**src/rtl/uart_debug_bus_master_if.sv**
```systemverilog
// Signal bundle for the UART debug bus master: UART RX/TX handshake, the CPU-side
// bus request and the arbitrated memory bus.
interface uart_debug_bus_master_if;
  logic        rx_valid;
  logic [7:0]  rx_data;
  logic        tx_start;
  logic [7:0]  tx_data;
  logic        tx_active;
  logic        tx_done;
  logic [15:0] cpu_addr;
  logic [7:0]  cpu_wdata;
  logic        cpu_we;
  logic        cpu_re;
  logic        cpu_halt;
  logic [15:0] mem_addr;
  logic [7:0]  mem_wdata;
  logic        mem_we;
  logic        mem_re;
  logic [7:0]  mem_rdata;

  modport master (
    input  rx_valid, rx_data, tx_active, tx_done,
    input  cpu_addr, cpu_wdata, cpu_we, cpu_re, mem_rdata,
    output tx_start, tx_data, cpu_halt, mem_addr, mem_wdata, mem_we, mem_re
  );

  modport slave (
    output rx_valid, rx_data, tx_active, tx_done,
    output cpu_addr, cpu_wdata, cpu_we, cpu_re, mem_rdata,
    input  tx_start, tx_data, cpu_halt, mem_addr, mem_wdata, mem_we, mem_re
  );
endinterface

```
**src/rtl/uart_debug_bus_master.sv**
```systemverilog
// UART command sequencer: halts/resumes the CPU, and while halted owns the memory
// bus to perform single-byte debug writes and reads (read data returned over UART).
module uart_debug_bus_master #(
  parameter int RD_LAT  = 1,
  parameter int TIMEOUT = 2_000_000
) (
  input logic                    clk,
  input logic                    rst,
  uart_debug_bus_master_if.master bus
);

  localparam int TO_W = $clog2(TIMEOUT + 1);

  typedef enum logic [3:0] {
    IDLE, GET_AH, GET_AL, GET_D, BUS_WR, BUS_RD, RD_WAIT, TX_GO, TX_WAIT
  } state_t;

  state_t            state_q, state_d;
  logic              is_rd_q, is_rd_d;
  logic [15:0]       addr_q, addr_d;
  logic [7:0]        wdata_q, wdata_d;
  logic [7:0]        tx_data_q, tx_data_d;
  logic              halt_q, halt_d;
  logic [TO_W-1:0]   to_cnt_q, to_cnt_d;
  logic [3:0]        lat_q, lat_d;
  logic              tx_start;

  always_ff @(posedge clk or negedge rst) begin
    if (!rst) begin
      state_q   <= IDLE;
      is_rd_q   <= 1'b0;
      addr_q    <= '0;
      wdata_q   <= '0;
      tx_data_q <= '0;
      halt_q    <= 1'b0;
      to_cnt_q  <= '0;
      lat_q     <= '0;
    end else begin
      state_q   <= state_d;
      is_rd_q   <= is_rd_d;
      addr_q    <= addr_d;
      wdata_q   <= wdata_d;
      tx_data_q <= tx_data_d;
      halt_q    <= halt_d;
      to_cnt_q  <= to_cnt_d;
      lat_q     <= lat_d;
    end
  end

  always_comb begin
    state_d   = state_q;
    is_rd_d   = is_rd_q;
    addr_d    = addr_q;
    wdata_d   = wdata_q;
    tx_data_d = tx_data_q;
    halt_d    = halt_q;
    to_cnt_d  = '0;
    lat_d     = lat_q;
    tx_start  = 1'b0;

    case (state_q)
      IDLE: begin
        if (bus.rx_valid) begin
          case (bus.rx_data)
            8'h00: halt_d = 1'b1;
            8'h01: halt_d = 1'b0;
            8'h02: begin is_rd_d = 1'b0; state_d = GET_AH; end
            8'h03: begin is_rd_d = 1'b1; state_d = GET_AH; end
            default: ;
          endcase
        end
      end
      GET_AH, GET_AL, GET_D: begin
        // A byte arriving on the timeout cycle still counts and restarts the window.
        if (bus.rx_valid) begin
          case (state_q)
            GET_AH: begin addr_d[15:8] = bus.rx_data; state_d = GET_AL; end
            GET_AL: begin
              addr_d[7:0] = bus.rx_data;
              state_d     = is_rd_q ? BUS_RD : GET_D;
            end
            default: begin wdata_d = bus.rx_data; state_d = BUS_WR; end
          endcase
        end else if (to_cnt_q == TO_W'(TIMEOUT - 1)) begin
          state_d = IDLE;
        end else begin
          to_cnt_d = to_cnt_q + 1'b1;
        end
      end
      BUS_WR: state_d = IDLE;
      BUS_RD: begin
        lat_d   = '0;
        state_d = RD_WAIT;
      end
      RD_WAIT: begin
        if (lat_q == 4'(RD_LAT - 1)) begin
          // A read issued while the CPU owns the bus never reached memory.
          tx_data_d = halt_q ? bus.mem_rdata : 8'h00;
          state_d   = TX_GO;
        end else begin
          lat_d = lat_q + 1'b1;
        end
      end
      TX_GO: begin
        if (!bus.tx_active) begin
          tx_start = 1'b1;
          state_d  = TX_WAIT;
        end
      end
      TX_WAIT: if (bus.tx_done) state_d = IDLE;
      default: state_d = IDLE;
    endcase
  end

  // Bus ownership follows the registered halt flag, which only moves in IDLE.
  always_comb begin
    if (halt_q) begin
      bus.mem_addr  = addr_q;
      bus.mem_wdata = wdata_q;
      bus.mem_we    = (state_q == BUS_WR);
      bus.mem_re    = (state_q == BUS_RD);
    end else begin
      bus.mem_addr  = bus.cpu_addr;
      bus.mem_wdata = bus.cpu_wdata;
      bus.mem_we    = bus.cpu_we;
      bus.mem_re    = bus.cpu_re;
    end
  end

  assign bus.cpu_halt = halt_q;
  assign bus.tx_start = tx_start;
  assign bus.tx_data  = tx_data_q;

endmodule

```
**src/flat_wrapper.sv**
```systemverilog
// flat-port wrapper written by rule: the top's interface ports become plain ports
module uart_debug_bus_master_flat 
#(
  parameter int RD_LAT  = 1,
  parameter int TIMEOUT = 2_000_000
)
  (clk, rst, bus_rx_valid, bus_rx_data, bus_tx_active, bus_tx_done, bus_cpu_addr, bus_cpu_wdata, bus_cpu_we, bus_cpu_re, bus_mem_rdata, bus_tx_start, bus_tx_data, bus_cpu_halt, bus_mem_addr, bus_mem_wdata, bus_mem_we, bus_mem_re);
  uart_debug_bus_master_if bus_i ();
  input logic clk;
  input logic rst;
  input wire logic [$bits(bus_i.rx_valid)-1:0] bus_rx_valid;
  input wire logic [$bits(bus_i.rx_data)-1:0] bus_rx_data;
  input wire logic [$bits(bus_i.tx_active)-1:0] bus_tx_active;
  input wire logic [$bits(bus_i.tx_done)-1:0] bus_tx_done;
  input wire logic [$bits(bus_i.cpu_addr)-1:0] bus_cpu_addr;
  input wire logic [$bits(bus_i.cpu_wdata)-1:0] bus_cpu_wdata;
  input wire logic [$bits(bus_i.cpu_we)-1:0] bus_cpu_we;
  input wire logic [$bits(bus_i.cpu_re)-1:0] bus_cpu_re;
  input wire logic [$bits(bus_i.mem_rdata)-1:0] bus_mem_rdata;
  output wire logic [$bits(bus_i.tx_start)-1:0] bus_tx_start;
  output wire logic [$bits(bus_i.tx_data)-1:0] bus_tx_data;
  output wire logic [$bits(bus_i.cpu_halt)-1:0] bus_cpu_halt;
  output wire logic [$bits(bus_i.mem_addr)-1:0] bus_mem_addr;
  output wire logic [$bits(bus_i.mem_wdata)-1:0] bus_mem_wdata;
  output wire logic [$bits(bus_i.mem_we)-1:0] bus_mem_we;
  output wire logic [$bits(bus_i.mem_re)-1:0] bus_mem_re;
  assign bus_i.rx_valid = bus_rx_valid;
  assign bus_i.rx_data = bus_rx_data;
  assign bus_i.tx_active = bus_tx_active;
  assign bus_i.tx_done = bus_tx_done;
  assign bus_i.cpu_addr = bus_cpu_addr;
  assign bus_i.cpu_wdata = bus_cpu_wdata;
  assign bus_i.cpu_we = bus_cpu_we;
  assign bus_i.cpu_re = bus_cpu_re;
  assign bus_i.mem_rdata = bus_mem_rdata;
  assign bus_tx_start = bus_i.tx_start;
  assign bus_tx_data = bus_i.tx_data;
  assign bus_cpu_halt = bus_i.cpu_halt;
  assign bus_mem_addr = bus_i.mem_addr;
  assign bus_mem_wdata = bus_i.mem_wdata;
  assign bus_mem_we = bus_i.mem_we;
  assign bus_mem_re = bus_i.mem_re;
  uart_debug_bus_master #(.RD_LAT(RD_LAT), .TIMEOUT(TIMEOUT)) u_core (.clk(clk), .rst(rst), .bus(bus_i));
endmodule
```
**config.mk**
```make
export PLATFORM = asap7
export DESIGN_NAME = uart_debug_bus_master_flat
export DESIGN_NICKNAME = d
export VERILOG_FILES = /design/src/rtl/uart_debug_bus_master_if.sv /design/src/rtl/uart_debug_bus_master.sv /design/src/flat_wrapper.sv
export SDC_FILE = /design/constraint.sdc
export NUM_CORES = 1
export LEC_CHECK = 0
export BUFFER_PORTS_ARGS = -buffer_cell BUFx3_ASAP7_75t_R
export CORE_ASPECT_RATIO = 0.9
export CORE_MARGIN = 1
export CORE_UTILIZATION = 40
export CORNER = TC
export CTS_BUF_LIST = BUFx16f_ASAP7_75t_R
export CTS_CLUSTER_SIZE = 20
export DETAILED_ROUTE_END_ITERATION = 8
export GPL_TIMING_DRIVEN = 0
export PLACE_DENSITY_LB_ADDON = 0.1
export SYNTH_ARGS = -nofsm -noshare
export SYNTH_HDL_FRONTEND = slang
export SYNTH_SLANG_ARGS = --single-unit
```
**constraint.sdc**
```tcl
# times in ps, capacitances in fF
create_clock -name clk -period 340 [get_ports clk]
set_clock_uncertainty 20 [all_clocks]
set_input_delay 34 -clock clk [delete_from_list [all_inputs] [get_ports clk]]
set_output_delay 34 -clock clk [all_outputs]
set_load 5 [all_outputs]
```
==> results of run 1 <==
==> placed cells by master (no fill, tap or decap), types with 3 or more instances in the layout <==
master       Yosys  routed
AND3x1          29      28
BUFx16f          0       9
XOR2x2           3       3
AOI21x1          5       5
BUFx2           17      34
OA211x2          5       5
TIEHIx1          1      63
INVx1           25      22
AND4x1           7       7
OA21x2          23      23
INVx2            0       6
OR5x1            4       4
OR2x2            4       4
OR4x1           10      10
AO21x1          45      45
DFFASRHQNx1     63      63
NAND2x1         35      35
NOR2x1          36      36
OAI21x1          9       9
BUFx3            1      93
OR3x1           10      10
AND2x2          14      14
==> flip-flops by register name, summed over array words and instances, names as in the netlist <==
name	count
u_core.to_cnt_q	21
u_core.addr_q	16
u_core.bus.tx_data	8
u_core.wdata_q	8
u_core.lat_q	4
u_core.state_q	4
u_core.bus.cpu_halt	1
u_core.is_rd_q	1
==> final cells by class <==
cell class | count | area (sq um)
buffer | 17 | 1.25
clock buffer | 9 | 2.89
clock inverter | 7 | 0.496
fill | 691 | 52.6
inverter | 25 | 1.14
multi-input combinational | 247 | 23.7
sequential | 63 | 23.9
tap | 76 | 2.22
tie | 63 | 2.76
timing repair buffer | 110 | 9.36
==> Yosys cell counts <==
cell type | instances | area (sq um)
BUFx2 | 17 | 1.24
NOR2x1 | 36 | 3.15
OA221x2 | 1 | 0.233
XOR2x2 | 3 | 0.481
XNOR2x2 | 1 | 0.160
TIEHIx1 | 1 | 0.0437
AO21x1 | 45 | 3.94
NAND2x1 | 35 | 3.06
OA211x2 | 5 | 0.583
OR3x1 | 10 | 0.875
AND2x2 | 14 | 1.22
AND3x1 | 29 | 2.54
OA21x2 | 23 | 2.35
AND2x4 | 1 | 0.146
OR5x1 | 4 | 0.467
OR2x2 | 4 | 0.350
INVx1 | 25 | 1.09
AND4x1 | 7 | 0.714
BUFx3 | 1 | 0.0875
AO22x1 | 1 | 0.131
NOR3x1 | 2 | 0.321
AOI21x1 | 5 | 0.583
XNOR2x1 | 1 | 0.175
AND5x1 | 1 | 0.117
DFFASRHQNx1 | 63 | 23.9
OAI21x1 | 9 | 1.05
OR4x1 | 10 | 1.02
==> stage by stage <==
stage	TNS (ps)	hold slack, ps
2_1_floorplan	-69.5	-7.16
6_report	0	0.315
3_3_place_gp	-134	38.6
3_5_place_dp	-152	39.2
5_1_grt	-6.73	3.53
4_1_cts	-7.92	2.84
==> how the worst min path moves through the flow <==
stage,start,to,slack [ps],cells past startpoint
2_1_floorplan,rst,u_core.addr_q[0],-7,0
3_3_place_gp,u_core.addr_q[13],u_core.addr_q[13],39,1
3_5_place_dp,u_core.addr_q[13],u_core.addr_q[13],39,1
4_1_cts,rst,u_core.to_cnt_q[20],3,1
5_1_grt,rst,u_core.to_cnt_q[18],4,1
6_report,rst,u_core.to_cnt_q[20],0.3,1
==> where the power goes <==
part / total [mW] / switching [mW] / internal (mW)
logic: 0.303 / 0.158 / 0.144
registers: 0.277 / 0.0427 / 0.235
clock network: 0.292 / 0.104 / 0.188
==> cells by family (layout without fill, tap and decap cells) <==
family | after synthesis | in the layout | share of synthesized area [%]
xor gates and xnor gates | 5 | 5 | 1.63
DFF | 63 | 63 | 47.8
and+or+nand+nor | 153 | 153 | 28.0
buffers and inverters | 43 | 168 | 4.84
AOI/OAI and AO/OA | 89 | 89 | 17.7
other | 1 | 63 | 0.0875
==> timing repair <==
item,in CTS,in global routing
hold buffers,18,0
resized for setup,1,4
setup endpoints to repair,16,18
pin swaps,6,5
endpoints found under the hold margin,32,0
cloned,0,0
setup buffers,10,0
==> layer usage <==
layer	share of wire, %	vias up	GRT usage (%)
M1	-	1508	-
M2	41	2149	17.0
M3	46	198	14.1
M4	7.3	67	2.69
M5	6.0	2	3.87
M6	0	0	0
M7	0	-	0
==> impl_metrics.csv, run 1 <==
group,metric,value,unit
outcome,outcome,"complete, no violations",
critical_path,worstReg2RegEnd,"u_core.to_cnt_q[20]",
floorplanning,die_area,174,sq um
floorplanning,fp-row-count,38,
finish,fin_nets,583,
hold_path,hold_path.class,"in -> async",
drt,routed-wl-m3,474,microns
critical_path,cp-startpoint,"u_core.to_cnt_q[3]",
critical_path,max_stage_delay,60,ps
cts,cts_buffers,9,
timing,worst_pin_slew,193,ps
global_routing,grt_util_all_layers,7.60,%
critical_path,path_delay_family,"simple AND/OR/NAND/NOR gates",
critical_path,critPathKind,"reg -> reg",
cts,clockBufferDepth,2,
floorplanning,num_io_pins,83,
floorplanning,die_h,12.6,microns
drt,wl,1040,microns
critical_path,cp.arrival,344,ps
place,io_buffers,82,
critical_path,endpoint_kind,"flip-flop",
place,place_ws,-41.2,ps
critical_path,cp_slowest_cell,"DFFASRHQNx1",
critical_path,worstReg2RegStart,"u_core.to_cnt_q[3]",
global_routing,grt_max_degree,64,
global_routing,grt_pass1_wl,1700,microns
timing,relSlewSlack,39.6,%
synth,netlist_area,50.0,sq um
floorplanning,initial_core_util,41.6,%
synth,syn_area_per_cell,0.141,sq um
drt,wl_m2,421,microns
finish,post-route-util,56.3,%
finish,final_area,67.7,sq um
place,place_area,62.1,sq um
critical_path,rr_worst_depth,6,
synth,postSynthCellCount,354,
critical_path,crit_buf_inv,0,
critical_path,cp_common_cell,"OR5x1",
run,drv_cap,0,
drt,drt_pass1_iterations,3,
place,hpwlAfterDp,747,microns
finish,stdcell_count,617,
synth,synth.distinct_cells,27,
critical_path,cp_cell_sequence,"OR5x1, OR5x1, OR3x1, OR4x1, XNOR2x1, AND2x4",
cts,clkSlewWorstSetupHoldPaths,11,ps
place,place_inst,574,
critical_path,critical_path_depth,6,
place,gp_congestion,0.540,
global_routing,grt_pass1_vias,3764,
drt,viasPerCell,6.36,
finish,n_antenna_cell,0,
drt,drcViolationCount,0,
finish,synthToLayoutAreaGrowth,35.3,%
timing,setup_viol,0,
timing,maxSlewViolCount,0,
cts,cts_tree,"done",
global_routing,overflow,0,
cts,clk_latency,48,ps
timing,fmax,2980,MHz
critical_path,cp-endpoint,"u_core.to_cnt_q[20]",
timing,finalCritPeriodShare,98.6,%
synth,yosysWarnings,1,
critical_path,crit_fanout,4,
timing,finalHoldViolations,0,
synth,ys_ff_latch,63,
power_and_ir_drop,worst_ir_drop_vdd,0.00316,V
power_and_ir_drop,static-leakage-power,53.3,nW
finish,drive_gt1_share,36.8,%
floorplanning,die_x,13.8,microns
timing,setup_ws,4.69,ps
floorplanning,core_area,120,sq um
timing,rsz0062_at_grt,"true",
critical_path,cp.required,349,ps
drt,dr.first_iter.drc_count,100,
critical_path,reg2reg_slack,5,ps
synth,yosysSeqAreaShare,47.8,%
drt,ant_nets,0,
drt,wl_per_cell,1.68,microns
cts,cts-root-buf,"BUFx16f",
cts,cts.sinks,63,
power_and_ir_drop,power.total,872,uW
cts,h-tree-depth,3,
drt,wl_m4,76,microns
critical_path,cp-start-kind,"flip-flop",
drt,vias,3924,
power_and_ir_drop,power.density,12900,nW/um^2
timing,period_needed,335,ps
(Power assumes the default switching activity.)
==> inputs of run 2 (changes only) <==
- SETUP_SLACK_MARGIN: not set -> 10.0
==> run 2 against run 1 <==
  * The flow now finishes with violations (negative hold slack, negative setup slack)
  * Sequential power is essentially flat
  * Flip-flop and latch count unchanged
  * Via count down 1.1%
  * Total power shrank 0.87%
  * Critical path depth is 1 higher
  * Sequential share of layout area down 0.11 points
==> impl_metrics.csv, run 2 (synthesis gave the netlist of run 1 again) <==
group,metric,value,unit
outcome,outcome,"finished with violations",
outcome,failed_checks,"negative hold slack, negative setup slack",
timing,setup_viol,5,
cts,clockBufferDepth,2,
floorplanning,fp-row-count,38,
place,gp_congestion,0.540,
timing,period_needed,355,ps
timing,finalCritPeriodShare,104,%
global_routing,grt_util_all_layers,7.56,%
cts,cts_buffers,9,
timing,maxSlewViolCount,0,
finish,regMostFlops,"u_core.to_cnt_q",
floorplanning,num_io_pins,83,
finish,drive_gt1_share,36.7,%
finish,fillerInstances,686,
power_and_ir_drop,power.density,12700,nW/um^2
cts,h-tree-depth,3,
timing,relSlewSlack,39.2,%
run,drv_cap,0,
power_and_ir_drop,static-leakage-power,54.2,nW
critical_path,crit_fanout,4,
drt,drcViolationCount,0,
finish,largest_register_ff_count,21,
drt,viasPerCell,6.28,
place,hpwlAfterDp,744,microns
timing,finalHoldViolations,5,
finish,multi_input_area,23.7,sq um
critical_path,cp-start-kind,"flip-flop",
power_and_ir_drop,worst_ir_drop_vdd,0.00370,V
timing,worst_pin_slew,195,ps
cts,cts-root-buf,"BUFx16f",
finish,final_cell_mix,"BUFx3, DFFASRHQNx1, TIEHIx1",
drt,vias,3879,
finish,n_antenna_cell,0,
drt,ant_nets,0,
floorplanning,die_x,13.8,microns
floorplanning,initial_core_util,41.6,%
critical_path,critPathKind,"reg -> reg",
cts,clk_latency,50,ps
finish,fin_nets,584,
floorplanning,die_area,174,sq um
hold_path,hold_path.class,"in -> async",
floorplanning,core_area,120,sq um
timing,setup_ws,-14.9,ps
cts,clkSlewWorstSetupHoldPaths,10,ps
finish,reg_top3,"u_core.to_cnt_q (21), u_core.addr_q (16)",
place,io_buffers,82,
drt,dr.first_iter.drc_count,34,
finish,regArea,23.9,sq um
timing,fmax,2820,MHz
timing,timing.hold.ws,-2.19,ps
drt,wl_m4,69,microns
timing,rsz0062_at_grt,"true",
drt,drt_pass1_iterations,3,
drt,wl_per_cell,1.66,microns
critical_path,cp.arrival,364,ps
critical_path,endpoint_kind,"flip-flop",
global_routing,grt_max_degree,64,
drt,wl,1030,microns
drt,routed-wl-m3,490,microns
critical_path,cp.required,349,ps
global_routing,overflow,0,
finish,final_common_cell,"BUFx3",
cts,cts_tree,"done",
drt,wl_m2,417,microns
finish,post-route-util,56.5,%
global_routing,grt_pass1_vias,3751,
global_routing,grt_pass1_wl,1730,microns
cts,cts.sinks,63,
timing,fin_tns_setup,-29.4,ps
floorplanning,die_h,12.6,microns
finish,synthToLayoutAreaGrowth,35.7,%
[run 2: cell types whose count changed in the layout (fill, tap and decap cells not counted), sizes merged]
cell	previous run	this run
BUF	136	137
[run 2: worst max-delay path: stages (launching register included)]
cell and delay [ps]:
DFFASRHQNx1 66, OR5x1 45, BUFx3 21, OR5x1 56
OR3x1 43, OR4x1 48, XNOR2x1 17, AND2x4 20
[run 2: cell type report]
cell class	instances	area share, %
Clock buffer	9	4.25
Inverter	25	1.70
Multi-Input combinational cell	247	35.0
Tie cell	63	4.06
Timing Repair Buffer	111	14.1
Sequential cell	63	35.2
Tap cell	76	3.27
Buffer	17	1.89
Clock inverter	7	0.602
[run 2: path summary, 6_finish.rpt]
check / start / end / slack [ps] / depth (start not counted)
max: u_core.to_cnt_q[3] / u_core.to_cnt_q[20] / -15 / 7
min: rst / u_core.to_cnt_q[17] / -2 / 1
max reg2reg: u_core.to_cnt_q[3] / u_core.to_cnt_q[20] / -15 / 7
min reg2reg: u_core.addr_q[13] / u_core.addr_q[13] / 38 / 1
max in group asynchronous: rst / u_core.bus.tx_data[7] / 254 / 1
min in group clk: bus_mem_rdata[0] / u_core.bus.tx_data[0] / -0.7 / 3
[run 2: metal layers]
| metal | GRT usage, % | vias up | share of wire [%] |
|---|---|---|---|
| M7 | 0 | - | 0 |
| M6 | 0 | 0 | 0 |
| M5 | 3.07 | 0 | 5.0 |
| M4 | 2.28 | 61 | 6.7 |
| M3 | 14.8 | 213 | 48 |
| M2 | 17.0 | 2095 | 41 |
| M1 | - | 1510 | - |
[run 2: where the power goes]
group | switching [mW] | internal [mW]
Sequential | 0.0418 | 0.235
Clock | 0.0980 | 0.186
Combinational | 0.158 | 0.146
Total | 0.298 | 0.566
[run 2: timing repair]
action	CTS	global route
pin swaps	6	6
endpoints found under the setup margin	20	17
hold buffers	15	0
setup buffers	12	3
resized for setup	4	6
hold endpoints to repair	29	0
[run 2: metrics by stage]
step | area, sq um | instances | hold WS (ps) | total power, mW | setup WS [ps]
floorplan | 52.7 | 416 | -7.16 | 0.505 | -27.8
global placement | 62.1 | 574 | 38.6 | 0.572 | -42.6
detailed placement | 62.1 | 574 | 39.2 | 0.574 | -43.5
CTS | 67.6 | 617 | 0.249 | 0.868 | -14.1
global route | 67.9 | 618 | 0.307 | 0.897 | -22.1
finish | 67.9 | 618 | -2.19 | 0.864 | -14.9
==> inputs of run 3 (changes only) <==
==> constraint.sdc (replaced) <==
# times in ps, capacitances in fF
create_clock -name clk -period 340 [get_ports clk]
set_clock_uncertainty 20 [all_clocks]
set_input_delay 17 -clock clk [delete_from_list [all_inputs] [get_ports clk]]
set_output_delay 17 -clock clk [all_outputs]
set_load 5 [all_outputs]
==> run 3 against run 2 <==
  * The flow still finishes with violations (negative hold slack, negative setup slack)
  * Routed wire length increased by 2.6%
  * Sequential share of layout area decreased by 0.65 points
  * First-iteration DRC count increased by 79%
  * Critical path depth unchanged
  * Total power increased by 0.38%
  * Final area increased by 1.9%
  * Maximum frequency about the same
  * Hold slack got worse by 3.3 ps
  * Die area unchanged
  * Core utilization increased by 1.1 points
  * Non-clock buffer count increased by 18
  * Register-to-register slack about the same
  * Critical path type unchanged
  * Critical endpoint unchanged
==> impl_metrics.csv, run 3 (synthesis gave the netlist of run 1 again) <==
group,metric,value,unit
finish,reg_top3,"u_core.to_cnt_q (21), u_core.addr_q (16)",
critical_path,crit_fanout,4,
timing,relSlewSlack,37.6,%
cts,clockBufferDepth,2,
critical_path,path_delay_family,"simple AND/OR/NAND/NOR gates",
timing,worst_pin_slew,200,ps
finish,stdcell_count,636,
power_and_ir_drop,power.density,12500,nW/um^2
floorplanning,num_io_pins,83,
global_routing,overflow,0,
critical_path,cp_cell_sequence,"OR5x1, BUFx3, OR5x1, OR3x1, OR4x1, XNOR2x1, AND2x4",
place,gp_congestion,0.540,
power_and_ir_drop,static-leakage-power,55.3,nW
finish,final_area,69.2,sq um
global_routing,grt_max_degree,64,
floorplanning,core_area,120,sq um
critical_path,crit_buf_inv,1,
critical_path,cp-startpoint,"u_core.to_cnt_q[3]",
finish,fin_nets,602,
cts,cts_buffers,9,
drt,wl_m2,426,microns
cts,clk_latency,50,ps
drt,dr.first_iter.drc_count,61,
outcome,failed_checks,"negative hold slack, negative setup slack",
timing,finalCritPeriodShare,104,%
floorplanning,die_area,174,sq um
global_routing,grt_util_all_layers,7.76,%
outcome,outcome,"finished with violations",
critical_path,reg2reg_slack,-15,ps
cts,cts_tree,"done",
drt,wl_per_cell,1.66,microns
power_and_ir_drop,worst_ir_drop_vdd,0.00369,V
global_routing,grtUsagem2,17.2,%
drt,viasPerCell,6.23,
critical_path,cp.required,349,ps
finish,regMostFlops,"u_core.to_cnt_q",
timing,setup_ws,-14.6,ps
critical_path,worstReg2RegEnd,"u_core.to_cnt_q[20]",
critical_path,max_stage_delay,66,ps
drt,wl_m4,63,microns
critical_path,critPathKind,"reg -> reg",
finish,drive_gt1_share,38.8,%
place,hpwlAfterDp,744,microns
global_routing,grt_pass1_vias,3865,
place,place_area,62.1,sq um
critical_path,cp_slowest_cell,"DFFASRHQNx1",
cts,h-tree-depth,3,
critical_path,endpoint_kind,"flip-flop",
timing,setup_viol,5,
cts,cts-root-buf,"BUFx16f",
finish,post-route-util,57.5,%
drt,ant_nets,0,
timing,rsz0062_at_grt,"true",
floorplanning,die_h,12.6,microns
hold_path,hold_path.class,"in -> async",
finish,final_cell_mix,"BUFx3, DFFASRHQNx1, TIEHIx1",
critical_path,rr_worst_depth,7,
floorplanning,initial_core_util,41.6,%
critical_path,worstReg2RegStart,"u_core.to_cnt_q[3]",
critical_path,cp-endpoint,"u_core.to_cnt_q[20]",
finish,synthToLayoutAreaGrowth,38.3,%
critical_path,cp_common_cell,"OR5x1",
drt,drcViolationCount,0,
drt,wl,1060,microns
drt,drt_pass1_iterations,3,
global_routing,grt_pass1_wl,1780,microns
place,place_inst,574,
run,drv_cap,0,
finish,largest_register_ff_count,21,
critical_path,cp.arrival,363,ps
timing,period_needed,355,ps
cts,clkSlewWorstSetupHoldPaths,10,ps
critical_path,cp-start-kind,"flip-flop",
timing,timing.hold.ws,-5.54,ps
timing,fmax,2820,MHz
cts,cts.sinks,63,
place,io_buffers,82,
finish,final_common_cell,"BUFx3",
global_routing,use_m3,15.5,%
finish,n_antenna_cell,0,
floorplanning,die_x,13.8,microns
drt,routed-wl-m3,513,microns
global_routing,gr-max-usage-layer,"M2",
floorplanning,fp-row-count,38,
timing,maxSlewViolCount,0,
drt,vias,3961,
global_routing,m4_usage,2.26,%
critical_path,critical_path_depth,7,
timing,finalHoldViolations,23,
[run 3: stage by stage]
stage / setup slack (ps) / total power [mW] / TNS [ps] / hold WS, ps
after floorplan: -27.8 / 0.505 / -69.5 / -24.2
after global placement: -42.6 / 0.572 / -154 / 23.5
after detailed placement: -43.5 / 0.574 / -164 / 24.1
after CTS: -14.1 / 0.871 / -24.0 / 0.116
after global routing: -22.1 / 0.900 / -72.9 / 0.832
final: -14.6 / 0.868 / -28.2 / -5.54
[run 3: where the power goes]
| group | total (mW) | internal, mW | switching (mW) |
|---|---|---|---|
| Sequential | 0.277 | 0.235 | 0.0420 |
| Clock | 0.284 | 0.186 | 0.0978 |
| Combinational | 0.307 | 0.148 | 0.159 |
[run 3: worst reg2reg max path, delay by kind of cell, from the launching register on]
family,cells,stage delay (ps)
and+or+nand+nor,5,214
buffers and inverters,1,21
DFF,1,66
xor gates and xnor gates,1,17
[run 3: area by class of cell]
type | count | area [sq um]
Sequential cell | 63 | 23.9
Clock buffer | 9 | 2.89
Inverter | 25 | 1.14
Multi-Input combinational cell | 247 | 23.7
Tap cell | 76 | 2.22
Fill cell | 688 | 51.1
Buffer | 17 | 1.27
Clock inverter | 7 | 0.408
Timing Repair Buffer | 129 | 10.9
Tie cell | 63 | 2.76
[run 3: worst min-delay path by stage]
stage | slack [ps] | from | endpoint
4_1_cts | 0.1 | bus_mem_rdata[2] | u_core.bus.tx_data[2]
6_report | -6 | rst | u_core.to_cnt_q[17]
3_3_place_gp | 23 | bus_rx_data[5] | u_core.addr_q[13]
5_1_grt | 0.8 | bus_mem_rdata[3] | u_core.bus.tx_data[3]
3_5_place_dp | 24 | bus_rx_data[5] | u_core.addr_q[13]
2_1_floorplan | -24 | rst | u_core.addr_q[0]
[run 3: what timing repair did]
action / CTS / global route
pin swaps: 6 / 6
hold buffers: 33 / 0
setup buffers: 12 / 3
setup endpoints to repair: 13 / 12
cloned: 0 / 0
resized for setup: 3 / 5
hold endpoints to repair: 99 / 0
[run 3: per-layer routing]
metal	vias to the layer above	part of all wire, %
M1	1546	-
M2	2165	40
M3	191	49
M4	59	6.0
M5	0	4.8
M6	0	0
M7	-	0
